<file path="src/rtl/nibble_serial_add_ctrl_if.sv">
// Bundle of request/response and shared-adder signals for the nibble-serial add sequencer.
interface nibble_serial_add_ctrl_if #(
  parameter int unsigned NIBBLES = 4
);
  localparam int unsigned W = 4 * NIBBLES;

  // Requester side
  logic         start;
  logic [W-1:0] a;
  logic [W-1:0] b;
  logic         cin;
  logic         busy;
  logic         done;
  logic [W-1:0] result;
  logic         cout;

  // Shared 4-bit adder side
  logic [3:0]   add_s1;
  logic [3:0]   add_s2;
  logic         add_c;
  logic [3:0]   add_sum;
  logic         add_carry;

  // Environment: control unit plus the external adder
  modport master (
    output start, a, b, cin, add_sum, add_carry,
    input  busy, done, result, cout, add_s1, add_s2, add_c
  );

  // The sequencer itself
  modport slave (
    input  start, a, b, cin, add_sum, add_carry,
    output busy, done, result, cout, add_s1, add_s2, add_c
  );
endinterface

</file>
<file path="src/rtl/nibble_serial_add_ctrl.sv">
// Sequences a 4*NIBBLES-bit addition through one shared 4-bit adder, LS nibble first.
module nibble_serial_add_ctrl #(
  parameter int unsigned NIBBLES = 4
) (
  input logic                     clk,
  input logic                     rst,
  nibble_serial_add_ctrl_if.slave bus
);
  localparam int unsigned W    = 4 * NIBBLES;
  localparam int unsigned IdxW = (NIBBLES > 1) ? $clog2(NIBBLES) : 1;
  localparam logic [IdxW-1:0] LastIdx = IdxW'(NIBBLES - 1);

  typedef enum logic [1:0] {StIdle, StRun, StDone} state_e;

  state_e          state_q, state_d;
  logic [IdxW-1:0] idx_q, idx_d;
  logic [W-1:0]    a_q, a_d;
  logic [W-1:0]    b_q, b_d;
  logic            carry_q, carry_d;
  logic [W-1:0]    result_q, result_d;
  logic            cout_q, cout_d;

  // State register
  always_ff @(posedge clk) begin
    if (rst) state_q <= StIdle;
    else     state_q <= state_d;
  end

  // Next-state logic; RUN leaves after the top nibble
  always_comb begin
    state_d = state_q;
    unique case (state_q)
      StIdle:  if (bus.start) state_d = StRun;
      StRun:   if (idx_q == LastIdx) state_d = StDone;
      StDone:  state_d = StIdle;
      default: state_d = StIdle;
    endcase
  end

  // Datapath next-state: operand capture on accept, nibble/carry collection in RUN
  always_comb begin
    idx_d    = idx_q;
    a_d      = a_q;
    b_d      = b_q;
    carry_d  = carry_q;
    result_d = result_q;
    cout_d   = cout_q;
    unique case (state_q)
      StIdle: begin
        if (bus.start) begin
          a_d      = bus.a;
          b_d      = bus.b;
          carry_d  = bus.cin;
          result_d = '0;
          cout_d   = 1'b0;
          idx_d    = '0;
        end
      end
      StRun: begin
        for (int unsigned i = 0; i < NIBBLES; i++) begin
          if (idx_q == IdxW'(i)) result_d[4*i +: 4] = bus.add_sum;
        end
        carry_d = bus.add_carry;
        idx_d   = idx_q + 1'b1;
        if (idx_q == LastIdx) begin
          cout_d = bus.add_carry;
          idx_d  = '0;
        end
      end
      default: ;
    endcase
  end

  // Datapath registers
  always_ff @(posedge clk) begin
    if (rst) begin
      idx_q    <= '0;
      a_q      <= '0;
      b_q      <= '0;
      carry_q  <= 1'b0;
      result_q <= '0;
      cout_q   <= 1'b0;
    end else begin
      idx_q    <= idx_d;
      a_q      <= a_d;
      b_q      <= b_d;
      carry_q  <= carry_d;
      result_q <= result_d;
      cout_q   <= cout_d;
    end
  end

  // Outputs; adder inputs come only from registers so there is no loop through the adder
  always_comb begin
    bus.busy   = (state_q != StIdle);
    bus.done   = (state_q == StDone);
    bus.result = result_q;
    bus.cout   = cout_q;
    bus.add_s1 = 4'h0;
    bus.add_s2 = 4'h0;
    bus.add_c  = 1'b0;
    if (state_q == StRun) begin
      for (int unsigned i = 0; i < NIBBLES; i++) begin
        if (idx_q == IdxW'(i)) begin
          bus.add_s1 = a_q[4*i +: 4];
          bus.add_s2 = b_q[4*i +: 4];
        end
      end
      bus.add_c = carry_q;
    end
  end

endmodule

</file>
<file path="src/flat_wrapper.sv">
// flat-port wrapper written by rule: the top's interface ports become plain ports
module nibble_serial_add_ctrl_flat 
#(
  parameter int unsigned NIBBLES = 4
)
  (clk, rst, bus_start, bus_a, bus_b, bus_cin, bus_add_sum, bus_add_carry, bus_busy, bus_done, bus_result, bus_cout, bus_add_s1, bus_add_s2, bus_add_c);
  nibble_serial_add_ctrl_if #(.NIBBLES(NIBBLES)) bus_i ();
  input logic clk;
  input logic rst;
  input wire logic [$bits(bus_i.start)-1:0] bus_start;
  input wire logic [$bits(bus_i.a)-1:0] bus_a;
  input wire logic [$bits(bus_i.b)-1:0] bus_b;
  input wire logic [$bits(bus_i.cin)-1:0] bus_cin;
  input wire logic [$bits(bus_i.add_sum)-1:0] bus_add_sum;
  input wire logic [$bits(bus_i.add_carry)-1:0] bus_add_carry;
  output wire logic [$bits(bus_i.busy)-1:0] bus_busy;
  output wire logic [$bits(bus_i.done)-1:0] bus_done;
  output wire logic [$bits(bus_i.result)-1:0] bus_result;
  output wire logic [$bits(bus_i.cout)-1:0] bus_cout;
  output wire logic [$bits(bus_i.add_s1)-1:0] bus_add_s1;
  output wire logic [$bits(bus_i.add_s2)-1:0] bus_add_s2;
  output wire logic [$bits(bus_i.add_c)-1:0] bus_add_c;
  assign bus_i.start = bus_start;
  assign bus_i.a = bus_a;
  assign bus_i.b = bus_b;
  assign bus_i.cin = bus_cin;
  assign bus_i.add_sum = bus_add_sum;
  assign bus_i.add_carry = bus_add_carry;
  assign bus_busy = bus_i.busy;
  assign bus_done = bus_i.done;
  assign bus_result = bus_i.result;
  assign bus_cout = bus_i.cout;
  assign bus_add_s1 = bus_i.add_s1;
  assign bus_add_s2 = bus_i.add_s2;
  assign bus_add_c = bus_i.add_c;
  nibble_serial_add_ctrl #(.NIBBLES(NIBBLES)) u_core (.clk(clk), .rst(rst), .bus(bus_i));
endmodule
</file>
<file path="config.mk">
export PLATFORM = asap7
export DESIGN_NAME = nibble_serial_add_ctrl_flat
export DESIGN_NICKNAME = d
export VERILOG_FILES = /design/src/rtl/nibble_serial_add_ctrl_if.sv /design/src/rtl/nibble_serial_add_ctrl.sv /design/src/flat_wrapper.sv
export SDC_FILE = /design/constraint.sdc
export NUM_CORES = 1
export LEC_CHECK = 0
export ABC_AREA = 1
export BUFFER_PORTS_ARGS = -buffer_cell BUFx3_ASAP7_75t_R
export CORE_UTILIZATION = 45
export CORNER = BC
export DETAILED_ROUTE_END_ITERATION = 12
export GPL_TIMING_DRIVEN = 0
export PLACE_DENSITY = 0.69
export SLEW_MARGIN = 20
export SYNTH_ARGS = -nofsm -noshare
export SYNTH_HDL_FRONTEND = slang
export SYNTH_SLANG_ARGS = --single-unit
export TNS_END_PERCENT = 5
</file>
<file path="constraint.sdc">
# times in ps, capacitances in fF
create_clock -name clk -period 190 [get_ports clk]
set_input_delay 19 -clock clk [delete_from_list [all_inputs] [get_ports clk]]
set_output_delay 19 -clock clk [all_outputs]
set_load 5 [all_outputs]
</file>
==> results.ini <==
[global_route]
grt_overflow=0
grt_pass1_wl_mm=1.46
grt_use_total_pct=8.25
grt_pass1_vias=3299
grt_max_degree=16

[cells_and_area]
finalNetCount=540
layoutNonFillerInstCount=570
stdcell_area_um2=58.0
layout-drive-gt1-share_pct=39.8
areaGrowthSynthToFinish_pct=36.6
utilization_pct=63.5
n_antenna_cell=0

[placement]
dpl.hpwl_um=651
gp_congestion=0.541
io_buffer_count=66
placed_cells=482
place_area_um2=50.2

[floorplan]
die_x_um=11.7
die_height_um=11.7
row_count=35
coreArea_um2=91.3
die_area_um2=137
io_pins=69
initial_utilization_pct=46.4

[logic_synthesis]
ys_ff_latch=54
yosysSeqAreaShare_pct=37.1
syn-num-nets=387
ys_types=20
avgSynthCellArea_um2=0.123
netlist_area_um2=42.4
synth_cells=346
ys_warn_count=1

[critical_path]
worst_ep_arrival_time_ps=185
reg2reg_to=u_core.bus.result[4]$_SDFFE_PP0P_
reg2reg_depth=7
critPathLaunchType=flip-flop
path_class=flip-flop to primary output
cpPeakStageDelay_ps=43
crit_required_ps=171
path_depth=7
cp_cell_sequence=BUFx6f > INVx6 > NAND2x2 > BUFx6f > AO21x1 > AOI21x1 > BUFx3
r2r-start=u_core.state_q[0]$_SDFFE_PP0P_
worst-path-buf-inv=4
crit_top_cell=BUFx6f
r2r_slack_ps=9
endpoint_kind=primary output
path_max_fanout=5
critical_path.slowest_cell=DFFHQNx1
critical_path.top_delay_family=buffers and inverters

[run_status]
violations=negative setup slack
status=complete, but fails checks

[routing]
drt-vias-per-instance=5.81
num_vias=3310
ant_nets=0
drc_errors=0
routed_wl_um=906
drt_iter0_drc=71
dr.pass1.iters=4
wire_per_inst_um=1.59

[power]
powerDensity_nw_per_um2=17000
ir_drop_v=0.00514
p_leak_nw=36.9

[sta]
rsz0062_at_grt=true
setup_slack_ps=-13.9
final_max_slew_viol_count=0
finalSetupViolCount=9
skew_ps=4.66
fmax_mhz=4900
min_period_ps=204
timing.final.crit_share_pct=107
worst_slew_pin_slew_ps=72.8
max_slew_margin_pct=77.3
hold_viol_final=0

[cts]
clkTransAtPathRegs_ps=35
ctsRootBufferMaster=BUFx2
cts_tree=done
cts.sinks=54
htree_levels=2
clock_latency_ps=43
cts_buffers=5
clock_path_buffers=2

[hold_path]
hold_depth=4
hold_class=primary input to flip-flop
min_to=u_core.a_q[9]$_SDFFE_PP0P_
min_from=bus_a[9]

[flow_run]
maxCapViolCount=0

[layout by cell type, fill, tap and decap left out, drive strengths merged]
master  synthesis  final
AND2            4      4
AND3            5      5
AO21           43     43
AOI21          65     65
AOI22           1      1
BUF            24    178
DFFHQN         54     54
INV            46     46
NAND2          61     61
NAND3           5      5
NOR2           13     13
OA21            5      5
OAI21          19     19
OR3             1      1
[worst max-delay path by stage]
stage / startpoint / end
2_1_floorplan: u_core.idx_q[0]$_SDFFE_PP0P_ / bus_add_s2[2]
5_1_grt: u_core.idx_q[1]$_SDFFE_PP0P_ / bus_add_s1[2]
3_5_place_dp: u_core.idx_q[0]$_SDFFE_PP0P_ / bus_add_s2[2]
4_1_cts: u_core.state_q[0]$_SDFFE_PP0P_ / bus_add_s1[2]
3_3_place_gp: u_core.idx_q[0]$_SDFFE_PP0P_ / bus_add_s2[2]
6_report: u_core.state_q[0]$_SDFFE_PP0P_ / bus_add_s1[1]
[per-layer routing]
metal  vias up  track usage, %  wire, um
M3         146            16.6       431
M4          41            2.70        73
M2        1705            18.6       360
M1        1418               -         -
M6           0               0         0
M7           -               0         0
M5           0            2.16        40
[cell type report]
class	count	area, um2
timing repair buffer	146	12.0
multi-input combinational	222	22.7
tap	70	2.04
clock buffer	8	0.787
inverter	46	2.23
buffer	24	2.41
sequential	54	15.7
fill	527	33.4
[cells by family after synthesis]
family	share of synthesized area, %
DFF	37.1
and+or+nand+nor	19.3
buffers and inverters	10.0
AOI/OAI and AO/OA	33.5
[state kept, by name, indices dropped and copies added (netlist names)]
signal / flops
u_core.a_q: 16
u_core.b_q: 16
u_core.bus.result: 16
u_core.idx_q: 2
u_core.state_q: 2
u_core.bus.cout: 1
u_core.carry_q: 1
[cells in the mapped netlist]
| library cell | count | area share [%] |
|---|---|---|
| AND2x2 | 4 | 0.82 |
| AND3x1 | 5 | 1.0 |
| AO21x1 | 43 | 8.9 |
| AOI21x1 | 65 | 18 |
| AOI22x1 | 1 | 0.34 |
| BUFx2 | 13 | 2.2 |
| BUFx3 | 7 | 1.4 |
| BUFx4f | 1 | 0.27 |
| BUFx6f | 3 | 1.0 |
| DFFHQNx1 | 54 | 37 |
| INVx1 | 41 | 4.2 |
| INVx2 | 4 | 0.55 |
| INVx6 | 1 | 0.27 |
| NAND2x1 | 61 | 13 |
| NAND3x1 | 5 | 1.9 |
| NOR2x1 | 12 | 2.5 |
| NOR2x2 | 1 | 0.34 |
| OA21x2 | 5 | 1.2 |
| OAI21x1 | 19 | 5.2 |
| OR3x1 | 1 | 0.21 |
[repair_timing]
item | in CTS | in global routing
gates resized for setup | 17 | 11
endpoints found under the hold margin | 38 | 8
cloned | 1 | 0
setup endpoints to repair | 10 | 10
hold buffers | 58 | 8
setup buffers | 8 | 5
pin swaps | 2 | 4
[worst min-delay path, delay by kind of cell]
family                 cells  cell delay (ps)
buffers and inverters      2               22
AND/OR/NAND/NOR            1               10
AO/OA/AOI/OAI              1                8
[power breakdown]
part           internal, W  leakage, nW  switching [W]  total [W]
Sequential        0.000456         8.81      0.0000127   0.000469
Clock            0.0000912        0.576       0.000134   0.000225
Combinational     0.000130         27.5       0.000161   0.000292
Total             0.000678         36.9       0.000308   0.000986
[metrics by stage]
| stage | power (W) | hold WS, ps | setup WS, ps | setup TNS, ps |
|---|---|---|---|---|
| 5_1_grt | 0.00101 | 0.0130 | -21.3 | -175 |
| 2_1_floorplan | 0.000664 | 24.0 | 28.0 | 0 |
| 3_5_place_dp | 0.000723 | 36.3 | 4.91 | 0 |
| 6_report | 0.000986 | 1.61 | -13.9 | -104 |
| 4_1_cts | 0.000978 | 0.0480 | -17.1 | -146 |
| 3_3_place_gp | 0.000722 | 36.1 | 5.72 | 0 |
(Power assumes the default switching activity.)
